## src/rtl/decode_queue_pkg.sv

```systemverilog
// decode_queue_pkg: pipeline payload types, CSR port types, exception codes
// and RV32I opcode constants shared by the decode queue and its decoder.
package decode_queue_pkg;

    typedef logic [31:0] word_t;
    typedef logic [4:0]  creg_addr_t;
    typedef logic [11:0] csr_addr_t;

    // Synchronous exception cause codes
    typedef enum logic [3:0] {
        INSTRUCTION_MISALIGNED   = 4'd0,
        INSTRUCTION_ACCESS_FAULT = 4'd1,
        ILLEGAL_INSTRUCTION      = 4'd2,
        BREAKPOINT               = 4'd3,
        LOAD_MISALIGNED          = 4'd4,
        LOAD_ACCESS_FAULT        = 4'd5,
        STORE_MISALIGNED         = 4'd6,
        STORE_ACCESS_FAULT       = 4'd7,
        ECALL_M                  = 4'd11
    } exception_t;

    typedef enum logic [3:0] {
        ALU_ADD,
        ALU_SUB,
        ALU_SLL,
        ALU_SLT,
        ALU_SLTU,
        ALU_XOR,
        ALU_SRL,
        ALU_SRA,
        ALU_OR,
        ALU_AND,
        ALU_PASS_B
    } alu_op_t;

    // RV32I major opcodes
    localparam logic [6:0] OP_LUI      = 7'b0110111;
    localparam logic [6:0] OP_AUIPC    = 7'b0010111;
    localparam logic [6:0] OP_JAL      = 7'b1101111;
    localparam logic [6:0] OP_JALR     = 7'b1100111;
    localparam logic [6:0] OP_BRANCH   = 7'b1100011;
    localparam logic [6:0] OP_LOAD     = 7'b0000011;
    localparam logic [6:0] OP_STORE    = 7'b0100011;
    localparam logic [6:0] OP_IMM      = 7'b0010011;
    localparam logic [6:0] OP_REG      = 7'b0110011;
    localparam logic [6:0] OP_MISC_MEM = 7'b0001111;
    localparam logic [6:0] OP_SYSTEM   = 7'b1110011;

    typedef struct packed {
        word_t      pc;
        word_t      raw_instr;
        logic       valid;
        logic       is_exception;
        exception_t exception;
    } fetch_data_t;

    typedef struct packed {
        alu_op_t    alu_op;
        logic       use_imm;
        logic       reg_write;
        logic       mem_read;
        logic       mem_write;
        logic       branch;
        logic       jump;
        csr_addr_t  csr;
        logic       is_exception;
        exception_t exception;
    } control_t;

    typedef struct packed {
        word_t      pc;
        word_t      raw_instr;
        logic       valid;
        control_t   ctl;
        creg_addr_t dst;
        word_t      srca;
        word_t      srcb;
        word_t      csr_data;
    } decode_data_t;

    typedef struct packed {
        logic      valid;
        logic      w_valid;
        csr_addr_t ra;
        csr_addr_t wa;
        word_t     wd;
    } csr_input_t;

    typedef struct packed {
        word_t rd;
    } csr_output_t;

    // Map funct3 (plus the funct7[5] alternate bit) onto an ALU operation
    function automatic alu_op_t alu_from_funct(input logic [2:0] funct3, input logic alt);
        case (funct3)
            3'b000:  return alt ? ALU_SUB : ALU_ADD;
            3'b001:  return ALU_SLL;
            3'b010:  return ALU_SLT;
            3'b011:  return ALU_SLTU;
            3'b100:  return ALU_XOR;
            3'b101:  return alt ? ALU_SRA : ALU_SRL;
            3'b110:  return ALU_OR;
            default: return ALU_AND;
        endcase
    endfunction

endpackage

```

## src/rtl/decode_queue_if.sv

```systemverilog
// decode_queue_if: fetch-side push handshake, decode-side pop handshake and
// the pipeline flush, bundled between the queue and its neighbours.
interface decode_queue_if;
    import decode_queue_pkg::*;

    logic         in_valid;
    logic         in_ready;
    fetch_data_t  dataF;
    logic         flush;
    logic         out_valid;
    logic         out_ready;
    decode_data_t dataD;

    // Pipeline side: offers fetched entries, consumes decoded ones
    modport master (
        output in_valid, dataF, flush, out_ready,
        input  in_ready, out_valid, dataD
    );

    // Queue side
    modport slave (
        input  in_valid, dataF, flush, out_ready,
        output in_ready, out_valid, dataD
    );

endinterface

```

## src/rtl/decode_queue_decoder.sv

```systemverilog
// decode_queue_decoder: purely combinational RV32I decoder producing the
// control word and an illegal-encoding flag for one raw instruction.
module decode_queue_decoder
    import decode_queue_pkg::*;
(
    input  word_t    instr,
    output control_t ctl,
    output logic     is_exception
);

    logic [6:0] opcode;
    logic [2:0] funct3;
    logic [6:0] funct7;

    assign opcode = instr[6:0];
    assign funct3 = instr[14:12];
    assign funct7 = instr[31:25];

    // Classify the opcode, derive control bits and flag malformed encodings
    always_comb begin
        // NOTE: every output gets a default before the case so no path leaves one unassigned (no latch).
        ctl           = '0;
        ctl.alu_op    = ALU_ADD;
        ctl.exception = ILLEGAL_INSTRUCTION;
        is_exception  = 1'b0;

        case (opcode)
            OP_LUI: begin
                ctl.alu_op    = ALU_PASS_B;
                ctl.use_imm   = 1'b1;
                ctl.reg_write = 1'b1;
            end
            OP_AUIPC: begin
                ctl.use_imm   = 1'b1;
                ctl.reg_write = 1'b1;
            end
            OP_JAL: begin
                ctl.jump      = 1'b1;
                ctl.reg_write = 1'b1;
            end
            OP_JALR: begin
                ctl.jump      = 1'b1;
                ctl.use_imm   = 1'b1;
                ctl.reg_write = 1'b1;
                is_exception  = (funct3 != 3'b000);
            end
            OP_BRANCH: begin
                ctl.branch   = 1'b1;
                ctl.alu_op   = ALU_SUB;
                is_exception = (funct3 == 3'b010) || (funct3 == 3'b011);
            end
            OP_LOAD: begin
                ctl.mem_read  = 1'b1;
                ctl.use_imm   = 1'b1;
                ctl.reg_write = 1'b1;
                is_exception  = (funct3 == 3'b011) || (funct3 == 3'b110) || (funct3 == 3'b111);
            end
            OP_STORE: begin
                ctl.mem_write = 1'b1;
                ctl.use_imm   = 1'b1;
                is_exception  = (funct3 > 3'b010);
            end
            OP_IMM: begin
                ctl.use_imm   = 1'b1;
                ctl.reg_write = 1'b1;
                ctl.alu_op    = alu_from_funct(funct3, (funct3 == 3'b101) && instr[30]);
                if (funct3 == 3'b001) begin
                    is_exception = (funct7 != 7'h00);
                end else if (funct3 == 3'b101) begin
                    is_exception = (funct7 != 7'h00) && (funct7 != 7'h20);
                end
            end
            OP_REG: begin
                ctl.reg_write = 1'b1;
                ctl.alu_op    = alu_from_funct(funct3, instr[30]);
                is_exception  = !((funct7 == 7'h00) ||
                                  ((funct7 == 7'h20) && ((funct3 == 3'b000) || (funct3 == 3'b101))));
            end
            OP_MISC_MEM: begin
                ctl.alu_op = ALU_ADD;
            end
            OP_SYSTEM: begin
                if (funct3 == 3'b000) begin
                    // ecall / ebreak / xret / wfi carry no register operands
                    is_exception = (instr[19:15] != 5'd0) || (instr[11:7] != 5'd0);
                end else if (funct3 == 3'b100) begin
                    is_exception = 1'b1;
                end else begin
                    ctl.csr       = instr[31:20];
                    ctl.reg_write = 1'b1;
                end
            end
            default: begin
                is_exception = 1'b1;
            end
        endcase

        ctl.is_exception = is_exception;
    end

endmodule

```

## src/rtl/decode_queue.sv

```systemverilog
// decode_queue: DEPTH-entry circular buffer between fetch and execute; the
// head entry is decoded combinationally and presented with its register and
// CSR read data.
module decode_queue
    import decode_queue_pkg::*;
#(
    parameter int DEPTH = 4,
    parameter int CNT_W = $clog2(DEPTH) + 1
) (
    input  logic             clk,
    input  logic             reset,
    decode_queue_if.slave    bus,
    output creg_addr_t       ra1,
    output creg_addr_t       ra2,
    input  word_t            rd1,
    input  word_t            rd2,
    output csr_input_t       csr_input,
    input  csr_output_t      csr_output,
    output logic [CNT_W-1:0] count
);

    localparam int PTR_W = $clog2(DEPTH);
    typedef logic [PTR_W-1:0] ptr_t;

    fetch_data_t      mem [DEPTH];
    ptr_t             wr_ptr;
    ptr_t             rd_ptr;
    logic [CNT_W-1:0] cnt;

    logic        full;
    logic        empty;
    logic        push;
    logic        pop;
    logic        out_valid;
    fetch_data_t head;
    control_t    dec_ctl;
    logic        dec_exc;
    control_t    ctl;
    decode_data_t data_d;

    // Full blocks pushes even when a pop happens in the same cycle, so an
    // entry never passes straight through a full queue.
    assign full      = (cnt == CNT_W'(DEPTH));
    assign empty     = (cnt == '0);
    assign out_valid = !empty && !bus.flush;
    assign push      = bus.in_valid && !full;
    assign pop       = out_valid && bus.out_ready;

    assign bus.in_ready  = !full;
    assign bus.out_valid = out_valid;
    assign count         = cnt;

    // Pointer and occupancy update: reset beats flush, flush beats push/pop
    always_ff @(posedge clk) begin
        // NOTE: sequential state uses non-blocking assignments so every register samples pre-edge values.
        if (reset) begin
            wr_ptr <= '0;
            rd_ptr <= '0;
            cnt    <= '0;
        end else if (bus.flush) begin
            wr_ptr <= '0;
            rd_ptr <= '0;
            cnt    <= '0;
        end else begin
            if (push) begin
                wr_ptr <= wr_ptr + ptr_t'(1);
            end
            if (pop) begin
                rd_ptr <= rd_ptr + ptr_t'(1);
            end
            case ({push, pop})
                2'b10:   cnt <= cnt + CNT_W'(1);
                2'b01:   cnt <= cnt - CNT_W'(1);
                default: cnt <= cnt;
            endcase
        end
    end

    // Entry storage write port
    always_ff @(posedge clk) begin
        // NOTE: storage is not reset; pointers and count alone decide which entries are live.
        if (push) begin
            mem[wr_ptr] <= bus.dataF;
        end
    end

    assign head = mem[rd_ptr];

    decode_queue_decoder u_decoder (
        .instr        (head.raw_instr),
        .ctl          (dec_ctl),
        .is_exception (dec_exc)
    );

    // Exception resolution: a fetch fault wins over a decode-detected illegal
    // instruction, and an all-zero bubble is never illegal.
    always_comb begin
        ctl              = dec_ctl;
        ctl.is_exception = 1'b0;
        ctl.exception    = head.exception;
        if (head.is_exception) begin
            ctl.is_exception = 1'b1;
        end else if (dec_exc && (head.raw_instr != '0)) begin
            ctl.is_exception = 1'b1;
            ctl.exception    = ILLEGAL_INSTRUCTION;
        end
    end

    assign ra1 = head.raw_instr[19:15];
    assign ra2 = head.raw_instr[24:20];

    // Assemble the decoded head entry with its operand and CSR read data
    always_comb begin
        data_d           = '0;
        data_d.pc        = head.pc;
        data_d.raw_instr = head.raw_instr;
        data_d.valid     = head.valid;
        data_d.ctl       = ctl;
        data_d.dst       = head.raw_instr[11:7];
        data_d.srca      = rd1;
        data_d.srcb      = rd2;
        data_d.csr_data  = csr_output.rd;
    end

    assign bus.dataD = data_d;

    // CSR read request for the head; writes are issued later in the pipe
    always_comb begin
        csr_input         = '0;
        csr_input.valid   = (ctl.csr != '0) && out_valid;
        csr_input.w_valid = 1'b0;
        csr_input.ra      = ctl.csr;
    end

endmodule

```

## src/flat_wrapper.sv

```systemverilog
// flat-port wrapper written by rule: the top's interface ports become plain ports
module decode_queue_flat import decode_queue_pkg::*;
#(
    parameter int DEPTH = 4,
    parameter int CNT_W = $clog2(DEPTH) + 1
)
  (clk, reset, ra1, ra2, rd1, rd2, csr_input, csr_output, count, bus_in_valid, bus_dataF, bus_flush, bus_out_ready, bus_in_ready, bus_out_valid, bus_dataD);
  decode_queue_if bus_i ();
  input  logic clk;
  input  logic reset;
  output creg_addr_t ra1;
  output creg_addr_t ra2;
  input  word_t rd1;
  input  word_t rd2;
  output csr_input_t csr_input;
  input  csr_output_t csr_output;
  output logic [CNT_W-1:0] count;
  input wire logic [$bits(bus_i.in_valid)-1:0] bus_in_valid;
  input wire logic [$bits(bus_i.dataF)-1:0] bus_dataF;
  input wire logic [$bits(bus_i.flush)-1:0] bus_flush;
  input wire logic [$bits(bus_i.out_ready)-1:0] bus_out_ready;
  output wire logic [$bits(bus_i.in_ready)-1:0] bus_in_ready;
  output wire logic [$bits(bus_i.out_valid)-1:0] bus_out_valid;
  output wire logic [$bits(bus_i.dataD)-1:0] bus_dataD;
  assign bus_i.in_valid = bus_in_valid;
  assign bus_i.dataF = bus_dataF;
  assign bus_i.flush = bus_flush;
  assign bus_i.out_ready = bus_out_ready;
  assign bus_in_ready = bus_i.in_ready;
  assign bus_out_valid = bus_i.out_valid;
  assign bus_dataD = bus_i.dataD;
  decode_queue #(.DEPTH(DEPTH), .CNT_W(CNT_W)) u_core (.clk(clk), .reset(reset), .bus(bus_i), .ra1(ra1), .ra2(ra2), .rd1(rd1), .rd2(rd2), .csr_input(csr_input), .csr_output(csr_output), .count(count));
endmodule
```

## config.mk

```make
export PLATFORM = asap7
export DESIGN_NAME = decode_queue_flat
export DESIGN_NICKNAME = d
export VERILOG_FILES = /design/src/rtl/decode_queue_pkg.sv /design/src/rtl/decode_queue_if.sv /design/src/rtl/decode_queue_decoder.sv /design/src/rtl/decode_queue.sv /design/src/flat_wrapper.sv
export SDC_FILE = /design/constraint.sdc
export NUM_CORES = 1
export LEC_CHECK = 0
export BUFFER_PORTS_ARGS = -buffer_cell BUFx3_ASAP7_75t_R
export CAP_MARGIN = 20
export CORE_MARGIN = 1
export CORE_UTILIZATION = 54
export CORNER = TC
export CTS_CLUSTER_SIZE = 14
export DETAILED_ROUTE_END_ITERATION = 10
export GPL_ROUTABILITY_DRIVEN = 0
export PLACE_DENSITY = 0.91
export SLEW_MARGIN = 0
export SYNTH_ARGS = -nofsm -noshare
export SYNTH_HDL_FRONTEND = slang
export SYNTH_SLANG_ARGS = --single-unit
```

## constraint.sdc

```tcl
# times in ps, capacitances in fF
create_clock -name clk -period 490 [get_ports clk]
set_input_delay 24.5 -clock clk [delete_from_list [all_inputs] [get_ports clk]]
set_output_delay 24.5 -clock clk [all_outputs]
set_load 0.5 [all_outputs]
```

-- After elaboration in Yosys (flattened, before gate mapping)
Memories as Yosys holds them, arrays and structs flattened. A register that Yosys moved wholly into a read port is not among the register bits.
Cells that the tools add are included.
- bits in registers: 7
- RAM bits: 280
- bits of input ports: 171
- word-level logic and storage cells: 96
- memories: 1
- memories (name ; depth ; width ; rd ports ; clocked after Yosys merged registers in ; wr ports ; line ; RTL):
    u_core.mem ; 4 ; 70 ; 1 ; 1 ; 1 ; decode_queue.sv:25 ; fetch_data_t mem [DEPTH];
- $add $sub $neg: 4
- magnitude comparators: 1
- equal/unequal tests: 23
- mux-type cells: 31
- reductions and logical operators: 33
- operators with widths (operator ; number):
    4-bit one-hot mux with 7 select lines ; 2
    12-bit two-way mux ; 3
    32-bit nonzero test ; 1
    7-bit by 6-bit == test with 1-bit output (second input constant) ; 4
    7-bit == test (second input constant) ; 4
    1-bit two-way mux ; 18
    4-bit one-hot mux with 4 select lines ; 1
    3-bit == test (second input constant) ; 5
    7-bit by 5-bit == test with 1-bit output (second input constant) ; 2
    12-bit nonzero test ; 1
    5-bit nonzero test ; 2
    1-bit logical AND ; 8
    1-bit one-hot mux with 8 select lines ; 1
    7-bit by 2-bit == test with 1-bit output (second input constant) ; 1
    7-bit by 4-bit == test with 1-bit output (second input constant) ; 1
    7-bit logical NOT ; 1
    7-bit by 6-bit inequality test with 1-bit output (second input constant) ; 1
    7-bit nonzero test ; 1
    7-bit OR reduction ; 1
    3-bit by 2-bit == test with 1-bit output (second input constant) ; 2
    3-bit logical NOT ; 2
    1-bit logical OR ; 6
    3-bit one-hot mux with 2 select lines ; 1
    6-bit OR reduction ; 1
    other kinds (16) ; 22

-- Logic depth before layout (Yosys ltp)
Gate-level depths: netlist (run 1).
- depth in word-level cells: 9
- gate-level depth with buffers: 11
- gate-level depth less buffers: 9

-- Modules after synthesis
From an unflattened synthesis (run 1), not the netlist that was laid out.
- cell total of the unflattened synthesis: 1705
- area, all modules: 212.620 µm²
- modules (own cells, without submodules) (module ; times used ; cells each ; area an instance (µm²) ; seq. area each (µm²)):
    decode_queue ; 1 ; 1617 ; 204.762 ; 84.272
    decode_queue_decoder ; 1 ; 88 ; 7.859 ; 0.000

-- Least setup slack after synthesis (run 1)
OpenSTA, ideal clock, no wires.
- path kind: register -> output
- start point: reg (tool-made name)
- end point: out bus_dataD[101]
- arrival time: 369.2 ps
- slack: 96.3 ps
- cell stages (with the launch flop): 12
- buffers on the path: 3
- cell sequence: DFFHQNx1 > BUFx6f > BUFx12f > BUFx12f > NAND2x1 > OA211x2 > OR4x1 > OR5x1 > NAND3x1 > AND5x1 > AO21x2 > OA21x2
- RTL lines (what ; line ; RTL):
    end: declaration ; flat_wrapper.sv:24 ; output wire logic [$bits(bus_i.dataD)-1:0] bus_dataD;

==> impl_metrics.csv, run 1 <==
group,metric,value,unit
status,status,"complete, but fails checks",
status,violations,"negative setup slack",
sta,rsz0062_at_grt,"yes",
setup_path,critPathArrivalTime,510,ps
die,core.rowCount,72,
flow_run,drv_cap,0,
grt,grt_pass1_vias,15200,
sta,slew_viol_final,0,
clocking,cts.path.max_buffers,3,
sta,setup_viol,15,
die,die-area,471,µm²
setup_path,r2r-start,"u_core.count[1]",
detailed_routing,drt_iter0_drc,389,
logic_synthesis,yosysWarningCount,1,
setup_path,cp_max_fo,40,
setup_path,r2r_slack,100,ps
sta,finalCriticalPeriod,534,ps
setup_path,cp-end-kind,"output pin",
final_layout,antenna_cells,0,
setup_path,cp_cell_sequence,"BUFx6f > BUFx12f > OA211x2 > NOR2x2 > INVx2 > OR5x1 > OR5x1 > NAND2x1 > AO21x2 > OA21x2 > BUFx3",
worst_hold_path,min_from,"bus_dataF[30]",
clocking,insertion_delay,96,ps
placement,post_dp_cell_area,215,µm²
sta,worst_slack,-44.2,ps
setup_path,start_kind,"register",
worst_hold_path,holdPathEnd,"u_core.mem[2][30]",
final_layout,syn2layout_area_growth,20.5,%
grt,grt_max_degree,83,
logic_synthesis,syn_avg_cell_area,0.122,µm²
sta,max_slew_margin,38.0,%
placement,place_ws,24.7,ps
final_layout,final_common_cell,"BUFx2",
final_layout,final_area,252,µm²
placement,port_buffers,199,
detailed_routing,routed_wl,5090,µm
die,initial_core_util,54.8,%
sta,skew,6.79,ps
setup_path,rr_worst_depth,9,
detailed_routing,drc,0,
detailed_routing,vias,16300,
detailed_routing,drt.antenna.violating_nets,0,
die,ios,437,
sta,finalHoldViolCount,0,
logic_synthesis,ys_seq_elements,289,
pwr,vdd_drop_max,2.91,mV
detailed_routing,vias_per_cell,7.22,
setup_path,crit_top_cell,"OR5x1",
sta,setup_tns,-283,ps
setup_path,critPathMaxStageDelay,76,ps
final_layout,fin_util,66.1,%
setup_path,critPathRequiredTime,466,ps
final_layout,seq_area,84.3,µm²
clocking,cts_tree,"built",
die,fp.dieH,21.7,µm
clocking,numCtsBuffers,36,
pwr,p_total,0.00204,W
worst_hold_path,holdCritPathClass,"input port to register",
logic_synthesis,yosysUniqueCellTypes,36,
final_layout,fillers,1582,
final_layout,drive_above_1_share,41.4,%
setup_path,r2r_end,"u_core.mem[3][39]",
clocking,ctsRootBufferMaster,"BUFx4",
clocking,cts.sinks,289,
grt,grt_remaining_overflow,0,
detailed_routing,drtPass1Iterations,5,
worst_hold_path,hold-path-cell-count,5,
sta,final.period_utilization,109,%
sta,max_freq,1870,MHz
setup_path,criticalPathCategory,"register to output pin",
placement,hpwl,2870,µm
grt,grt_usage,12.4,%
setup_path,cp_slowest_cell,"DFFHQNx3",
final_layout,final_cell_mix,"BUFx2 (349), AO21x1 (330), NOR2x1 (287), DFFHQNx1 (287), BUFx3 (217)",
clocking,clkTransAtPathRegs,15,ps
final_layout,final_net_count,2270,
pwr,p_per_area,8100,mW/mm²
sta,worst_pin_slew,198,ps
detailed_routing,avgRoutedWirePerCell,2.25,µm
clocking,htreeDepth,2,
final_layout,multi_input_area,99.7,µm²
die,die_w,21.7,µm
logic_synthesis,syn_area,209,µm²
logic_synthesis,netlist_instances,1714,
die,coreArea,382,µm²
logic_synthesis,ys_seq_area_share,40.2,%
pwr,p_leak,234,nW
grt,grt_pass1_wl,7750,µm
power breakdown:
part / switching (W) / internal [W]
logic: 0.000197 / 0.000306
registers: 0.000100 / 0.000900
clock network: 0.000244 / 0.000297
worst max path at each step:
stage,start,endpoint
after global routing,register,bus_dataD[103]
after CTS,register,bus_dataD[104]
after global placement,register,bus_dataD[101]
after detailed placement,register,bus_dataD[103]
after floorplan,register,bus_dataD[101]
final,register,bus_dataD[103]
layer usage:
layer	share of wire (%)	up-vias	GRT usage (%)	routed length, µm
M3	49	1316	25.5	2510
M7	0	-	0	0
M4	14	308	4.07	701
M1	-	6224	-	-
M2	31	8428	26.5	1600
M5	5.0	64	4.16	254
M6	0.55	0	0.671	28
synthesized netlist by cell type (all sizes together):
master | number | area [µm²]
AO21 | 332 | 29.1
DFFHQN | 289 | 84.3
NOR2 | 288 | 25.2
BUF | 282 | 21.4
INV | 99 | 4.45
NAND2 | 95 | 8.31
OA211 | 89 | 10.4
OR2 | 59 | 5.16
OAI21 | 44 | 5.13
AND2 | 37 | 3.24
AND3 | 22 | 1.92
AO211 | 15 | 3.50
OR4 | 11 | 1.12
OA21 | 10 | 1.02
AND4 | 8 | 0.816
OR5 | 7 | 0.816
AOI211 | 5 | 0.875
AO32 | 4 | 0.467
OR3 | 3 | 0.262
XNOR2 | 3 | 0.481
AND5 | 2 | 0.233
AOI22 | 2 | 0.292
NAND3 | 2 | 0.321
AO221 | 1 | 0.146
AO22 | 1 | 0.131
AOI21 | 1 | 0.117
OAI22 | 1 | 0.146
TIELO | 1 | 0.0437
XOR2 | 1 | 0.160
state kept, by name, indices dropped and copies added (netlist names), named ones only:
name and count:
u_core.count 3, u_core.rd_ptr 2, u_core.wr_ptr 2, u_core.mem 280
worst max-delay path, delay by kind of cell (launching register included):
| kind | cells | cell delay [ps] |
|---|---|---|
| flip-flops | 1 | 76 |
| buffers and inverters | 4 | 88 |
| AO/OA/AOI/OAI | 3 | 99 |
| AND/OR/NAND/NOR | 4 | 139 |
per-stage QoR:
step,hold slack [ps],cells
floorplan,32.7,1758
global placement,49.0,1843
detailed placement,49.0,1843
CTS,0.0317,2233
global route,0.138,2264
finish,5.22,2264
layout make-up:
| class | count | share of cell area [%] |
|---|---|---|
| Multi-Input combinational cell | 1043 | 39.5 |
| Sequential cell | 289 | 33.4 |
| Timing Repair Buffer | 584 | 19.5 |
| Clock buffer | 58 | 3.18 |
| Inverter | 99 | 1.89 |
| Tap cell | 144 | 1.66 |
| Tie cell | 45 | 0.780 |
| Timing Repair inverter | 1 | 0.0346 |
| Clock inverter | 1 | 0.0289 |
what timing repair did:
item	CTS	global route
pin swaps	11	9
hold endpoints to repair	289	57
hold buffers	312	23
resized for setup	41	9
setup buffers	10	6
setup endpoints to repair	32	56
cloned	9	2
logic make-up (layout without fill, tap and decap cells):
group / Yosys count / after routing / synth area share, %
flip-flops: 289 / 289 / 40.2
other: 1 / 45 / 0.0209
AO/OA/AOI/OAI: 505 / 505 / 24.5
buffers and inverters: 381 / 743 / 12.3
AND/OR/NAND/NOR: 534 / 534 / 22.6
XOR/XNOR: 4 / 4 / 0.306
Power figures use the tool's default switching activity.
==> run 2: changes to the inputs <==
--- a/config.mk
+++ b/config.mk
@@ -5,15 +5,17 @@
 export SDC_FILE = /design/constraint.sdc
 export NUM_CORES = 1
 export LEC_CHECK = 0
+export ABC_AREA = 1
 export BUFFER_PORTS_ARGS = -buffer_cell BUFx3_ASAP7_75t_R
 export CAP_MARGIN = 20
-export CORE_MARGIN = 1
-export CORE_UTILIZATION = 54
+export CORE_MARGIN = 3
+export CORE_UTILIZATION = 55
 export CORNER = TC
 export CTS_CLUSTER_SIZE = 14
 export DETAILED_ROUTE_END_ITERATION = 10
 export GPL_ROUTABILITY_DRIVEN = 0
-export PLACE_DENSITY = 0.91
+export PLACE_DENSITY = 0.92
+export SKIP_CTS_REPAIR_TIMING = 1
 export SLEW_MARGIN = 0
 export SYNTH_ARGS = -nofsm -noshare
 export SYNTH_HDL_FRONTEND = slang
==> impl_metrics.csv, run 2 <==
group,metric,value,unit
clocking,ctsRootBufferMaster,"BUFx4",
detailed_routing,m2_length,1870,µm
setup_path,path_buf_inv,4,
setup_path,critPathRequiredTime,466,ps
logic_synthesis,ys_seq_area_share,39.2,%
logic_synthesis,yosysTopAreaCell,"DFFHQNx1",
setup_path,cp_cell_sequence,"BUFx12f > INVx11 > BUFx12f > NOR2x1 > NOR2x1 > NOR2x1 > NOR2x1 > NAND2x1 > NOR2x1 > NAND2x1 > AOI21x1 > NAND2x1 > NOR2x1 > AOI21x1 > AOI21x1 > BUFx3",
detailed_routing,drc,0,
detailed_routing,m3WireLength,3030,µm
detailed_routing,routed_wl,6110,µm
logic_synthesis,yosysMostFrequentCell,"AO21x1",
final_layout,drive_above_1_share,36.0,%
die,core.rowCount,72,
detailed_routing,drtPass1Iterations,4,
setup_path,critPathArrivalTime,524,ps
logic_synthesis,synthTopCellsByArea,"DFFHQNx1 (39%), AO21x1 (18%), NOR2x1 (17%), BUFx2 (8.8%), OAI21x1 (4.0%)",
final_layout,largest_register_ffs,280,
die,ios,437,
flow_run,drv_cap,0,
placement,post_dp_cell_area,219,µm²
sta,max_freq,1820,MHz
grt,grt_pass1_wl,7210,µm
die,fp.dieH,25.8,µm
grt,grt_pass1_vias,13200,
logic_synthesis,syn_avg_cell_area,0.123,µm²
pwr,p_per_area,8170,mW/mm²
logic_synthesis,async_reset_ff_share,0,%
detailed_routing,vias,17300,
detailed_routing,m4WireLength,871,µm
final_layout,syn2layout_area_growth,24.6,%
clocking,clkTransAtPathRegs,15,ps
setup_path,cp-end-kind,"output pin",
sta,final.period_utilization,112,%
die,die-area,664,µm²
logic_synthesis,synth_commonest_cells,"AO21x1 (440), NOR2x1 (430), DFFHQNx1 (289)",
logic_synthesis,syn_area,215,µm²
sta,hold_ws,8.58,ps
pwr,p_total,0.00219,W
setup_path,path_delay_family,"simple AND/OR/NAND/NOR gates",
final_layout,final_area,268,µm²
clocking,numCtsBuffers,35,
placement,port_buffers,199,
logic_synthesis,netlist_instances,1748,
setup_path,cp_slowest_cell,"DFFHQNx3",
clocking,insertion_delay,98,ps
final_layout,final_cell_mix,"AO21x1 (440), NOR2x1 (409), BUFx2 (370)",
sta,skew,5.54,ps
placement,hpwl,3330,µm
die,die_w,25.8,µm
logic_synthesis,ys_seq_elements,289,
grt,grt_max_degree,82,
setup_path,critPathMaxStageDelay,85,ps
sta,finalCriticalPeriod,548,ps
die,initial_core_util,56.1,%
sta,max_slew_margin,22.9,%
logic_synthesis,synth_top_area_share,39.2,%
clocking,cts.sinks,289,
sta,finalHoldViolCount,0,
logic_synthesis,synth_ff_type,"DFFHQNx1",
pwr,p_leak,254,nW
clocking,cts.path.max_buffers,3,
detailed_routing,drt_iter0_drc,409,
setup_path,criticalPathCategory,"register to output pin",
clocking,cts_tree,"built",
sta,slew_viol_final,0,
die,coreArea,383,µm²
final_layout,regMostFlops,"u_core.mem",
final_layout,antenna_cells,0,
detailed_routing,avgRoutedWirePerCell,2.58,µm
detailed_routing,vias_per_cell,7.30,
clocking,htreeDepth,2,
sta,worst_pin_slew,247,ps
sta,worst_slack,-58.1,ps
logic_synthesis,yosysWarningCount,1,
final_layout,final_net_count,2374,
final_layout,fillers,1416,
final_layout,final_common_cell,"AO21x1",
setup_path,start_kind,"register",
pwr,vdd_drop_max,2.78,mV
status,status,"complete, but fails checks",
status,violations,"negative setup slack",
logic_synthesis,yosysUniqueCellTypes,33,
grt,grt_usage,8.24,%
sta,rsz0062_at_grt,"yes",
sta,setup_viol,32,
setup_path,crit_top_cell,"NOR2x1",
detailed_routing,drt.antenna.violating_nets,0,
setup_path,cp_max_fo,7,
grt,grt_remaining_overflow,0,
worst_hold_path,holdCritPathClass,"input port to register",
run 2: layout make-up:
cell class | instances | area [µm²] | area share [%]
flip-flops and latches | 289 | 84.3 | 31.5
repair inverters | 4 | 0.612 | 0.229
clock inverters | 1 | 0.117 | 0.0436
well taps | 144 | 4.20 | 1.57
multi-input cells | 1138 | 109 | 40.6
clock buffers | 53 | 8.33 | 3.11
repair buffers | 647 | 57.2 | 21.4
inverters | 43 | 2.32 | 0.866
tie cells | 45 | 1.97 | 0.735
run 2: worst reg2reg max path, delay by kind of cell (launching register included):
kind / cells / stage delay, ps
DFF: 1 / 71
AOI/OAI and AO/OA: 1 / 29
buffers and inverters: 3 / 84
and+or+nand+nor: 6 / 232
run 2: kinds of logic (layout without fill, tap and decap cells):
family | Yosys count | in the layout | synth area share [%]
AND/OR/NAND/NOR | 594 | 594 | 25.6
AO/OA/AOI/OAI | 544 | 544 | 23.8
buffers and inverters | 320 | 748 | 11.3
other | 1 | 45 | 0.0203
flip-flops | 289 | 289 | 39.2
run 2: path summary, 6_finish.rpt:
check,to,slack [ps],from,cells after the start
min,u_core.mem[0][14],9,bus_dataF[14],5
min reg2reg,register,64,u_core.rd_ptr[1],2
max,bus_dataD[104],-58,register,16
max reg2reg,u_core.mem[1][54],69,u_core.count[0],10
run 2: metal layers:
layer / vias up / share of wire (%) / track usage, %
M6: 0 / 0.52 / 0.577
M3: 1447 / 50 / 14.7
M2: 9015 / 31 / 17.4
M1: 6409 / - / -
M4: 309 / 14 / 4.95
M5: 86 / 4.9 / 3.17
M7: - / 0 / 0
run 2: through the flow:
stage	setup slack [ps]	setup TNS [ps]	util (%)	instances
final	-58.1	-825	69.9	2364
after global routing	-71.0	-1448	69.9	2364
after CTS	-82.0	-2159	59.3	1932
after detailed placement	28.1	0	57.1	1878
after global placement	38.5	0	57.1	1878
after floorplan	110	0	-	1792
run 2: power by group:
part	internal (W)	switching [W]
sequential	0.000916	0.000112
clock	0.000323	0.000250
combinational	0.000332	0.000254
==> run 3: changes to the inputs <==
--- a/config.mk
+++ b/config.mk
@@ -9,12 +9,12 @@
 export BUFFER_PORTS_ARGS = -buffer_cell BUFx3_ASAP7_75t_R
 export CAP_MARGIN = 20
 export CORE_MARGIN = 3
-export CORE_UTILIZATION = 55
+export CORE_UTILIZATION = 58
 export CORNER = TC
 export CTS_CLUSTER_SIZE = 14
 export DETAILED_ROUTE_END_ITERATION = 10
 export GPL_ROUTABILITY_DRIVEN = 0
-export PLACE_DENSITY = 0.92
+export PLACE_DENSITY = 0.95
 export SKIP_CTS_REPAIR_TIMING = 1
 export SLEW_MARGIN = 0
 export SYNTH_ARGS = -nofsm -noshare
==> constraint.sdc (replaced) <==
# times in ps, capacitances in fF
create_clock -name clk -period 710 [get_ports clk]
set_input_delay 35.5 -clock clk [delete_from_list [all_inputs] [get_ports clk]]
set_output_delay 35.5 -clock clk [all_outputs]
set_load 0.5 [all_outputs]
==> impl_metrics.csv, run 3 (synthesized netlist as in run 2, its figures left out) <==
group,metric,value,unit
final_layout,final_net_count,2218,
sta,max_slew_margin,22.4,%
final_layout,regMostFlops,"u_core.mem",
setup_path,rr_worst_depth,11,
clocking,htreeDepth,2,
placement,post_dp_cell_area,217,µm²
setup_path,start_kind,"register",
detailed_routing,drtPass1Iterations,4,
detailed_routing,routed_wl,5300,µm
sta,worst_pin_slew,248,ps
worst_hold_path,min_from,"bus_out_ready",
clocking,insertion_delay,98,ps
final_layout,final_common_cell,"AO21x1",
setup_path,r2r-start,"u_core.count[0]",
die,core.rowCount,70,
pwr,internal-power,0.00109,W
flow_run,drv_cap,0,
placement,port_buffers,199,
sta,finalHoldViolCount,0,
setup_path,criticalPathCategory,"register to output pin",
setup_path,r2r_slack,240,ps
detailed_routing,avgRoutedWirePerCell,2.39,µm
die,ios,437,
die,coreArea,363,µm²
final_layout,drive_above_1_share,30.1,%
placement,hpwl,3370,µm
final_layout,seq_area,84.3,µm²
worst_hold_path,hold-path-cell-count,4,
final_layout,final_area,249,µm²
clocking,cts.path.max_buffers,3,
pwr,seqPwrFrac,47.1,%
worst_hold_path,holdCritPathClass,"input port to register",
detailed_routing,vias_per_cell,7.08,
final_layout,fillers,1526,
detailed_routing,vias,15700,
pwr,vdd_drop_max,2.20,mV
detailed_routing,drt_iter0_drc,406,
final_layout,largest_register_ffs,280,
sta,skew,7.87,ps
die,fp.dieH,25.3,µm
die,initial_core_util,59.2,%
grt,grt_max_degree,141,
clocking,cts.sinks,289,
clocking,clkTransAtPathRegs,14,ps
grt,grt_pass1_wl,7310,µm
sta,max_freq,1420,MHz
setup_path,critPathRequiredTime,675,ps
clocking,cts_tree,"built",
sta,final.period_utilization,99.2,%
pwr,combPwrFrac,24.7,%
detailed_routing,drt.antenna.violating_nets,0,
sta,slew_viol_final,0,
pwr,p_sw_share,27.4,%
sta,setup_viol,0,
grt,grt_remaining_overflow,0,
grt,grt_usage,8.73,%
worst_hold_path,holdPathEnd,"u_core.count[1]",
final_layout,final_cell_mix,"AO21x1 (440), NOR2x1 (430), BUFx2 (297)",
sta,finalCriticalPeriod,704,ps
die,die_w,25.3,µm
pwr,p_leak,215,nW
pwr,p_clk_share,28.2,%
pwr,p_total,0.00150,W
pwr,p_per_area,6030,mW/mm²
setup_path,r2r_end,"u_core.mem[1][62]",
detailed_routing,drc,0,
clocking,numCtsBuffers,36,
final_layout,multi_input_area,106,µm²
status,status,"complete, no violations",
final_layout,antenna_cells,0,
grt,grt_pass1_vias,13400,
setup_path,cp-end-kind,"output pin",
setup_path,cp_max_fo,107,
clocking,ctsRootBufferMaster,"BUFx4",
die,die-area,638,µm²
final_layout,syn2layout_area_growth,15.8,%
pwr,p_switching,0.000411,W
sta,setup_tns,0,ps
setup_path,critPathArrivalTime,669,ps
-- run 3: cell count changes in the layout (fill, tap and decap cells not counted), moves of 12 or more --
| cell | before | now |
|---|---|---|
| BUFx2 | 370 | 297 |
| BUFx6f | 44 | 2 |
| BUFx3 | 224 | 200 |
| NOR2x1 | 409 | 430 |
| NOR2x2 | 40 | 19 |
| AND2x2 | 11 | 23 |
| AND2x4 | 14 | 2 |
-- run 3: area by class of cell --
type | count | share of cell area (%)
Multi-Input combinational cell | 1138 | 42.7
Sequential cell | 289 | 33.9
Timing Repair Buffer | 494 | 16.1
Clock buffer | 65 | 3.83
Tap cell | 140 | 1.64
Inverter | 43 | 1.04
Tie cell | 45 | 0.791
Clock inverter | 1 | 0.0293
-- run 3: worst max path at each step --
stage               startpoint             end  slack [ps]  cells past startpoint
floorplan             register   csr_input[52]         319                     11
global placement      register  bus_dataD[101]         150                     13
detailed placement    register  bus_dataD[104]         145                     13
CTS                   register  bus_dataD[104]          34                     15
global route          register  bus_dataD[101]         -17                     15
finish                register  bus_dataD[104]           6                     15
-- run 3: through the flow --
stage | std cells | setup WS (ps) | hold WS (ps) | utilization [%]
2_1_floorplan | 1792 | 319 | 43.7 | -
3_3_place_gp | 1862 | 150 | 62.3 | 59.8
3_5_place_dp | 1862 | 145 | 62.6 | 59.8
4_1_cts | 1928 | 34.3 | -46.1 | 62.5
5_1_grt | 2215 | -17.0 | 1.65 | 68.5
6_report | 2215 | 5.86 | 4.29 | 68.5
-- run 3: metal layers --
layer / vias to the layer above / track usage [%] / wire (µm) / share of wire, %
M1: 6109 / - / - / -
M2: 8101 / 17.7 / 1710 / 32
M3: 1069 / 15.9 / 2440 / 46
M4: 345 / 5.51 / 807 / 15
M5: 46 / 3.68 / 320 / 6.0
M6: 4 / 0.472 / 24 / 0.45
M7: - / 0 / 0 / 0
-- run 3: power groups by stage --
stage | Combinational, W | Clock (W) | Sequential (W)
6_report | 0.000370 | 0.000423 | 0.000706
4_1_cts | 0.000322 | 0.000423 | 0.000705
5_1_grt | 0.000389 | 0.000441 | 0.000711
2_1_floorplan | 0.000268 | 0 | 0.000712
3_3_place_gp | 0.000314 | 0 | 0.000717
3_5_place_dp | 0.000320 | 0 | 0.000719
-- run 3: worst max-delay path: stages, from the launching register on --
cell	delay [ps]
DFFHQNx3	115
CKINVDCx10	61
BUFx6f	69
NOR2x1	21
NOR2x1	17
NOR2x1	21
NOR2x1	19
NAND2x1	20
NOR2x1	21
NAND2x1	19
AOI21x1	13
NAND2x1	16
NOR2x1	14
AOI21x1	28
AOI21x1	15
BUFx3	21
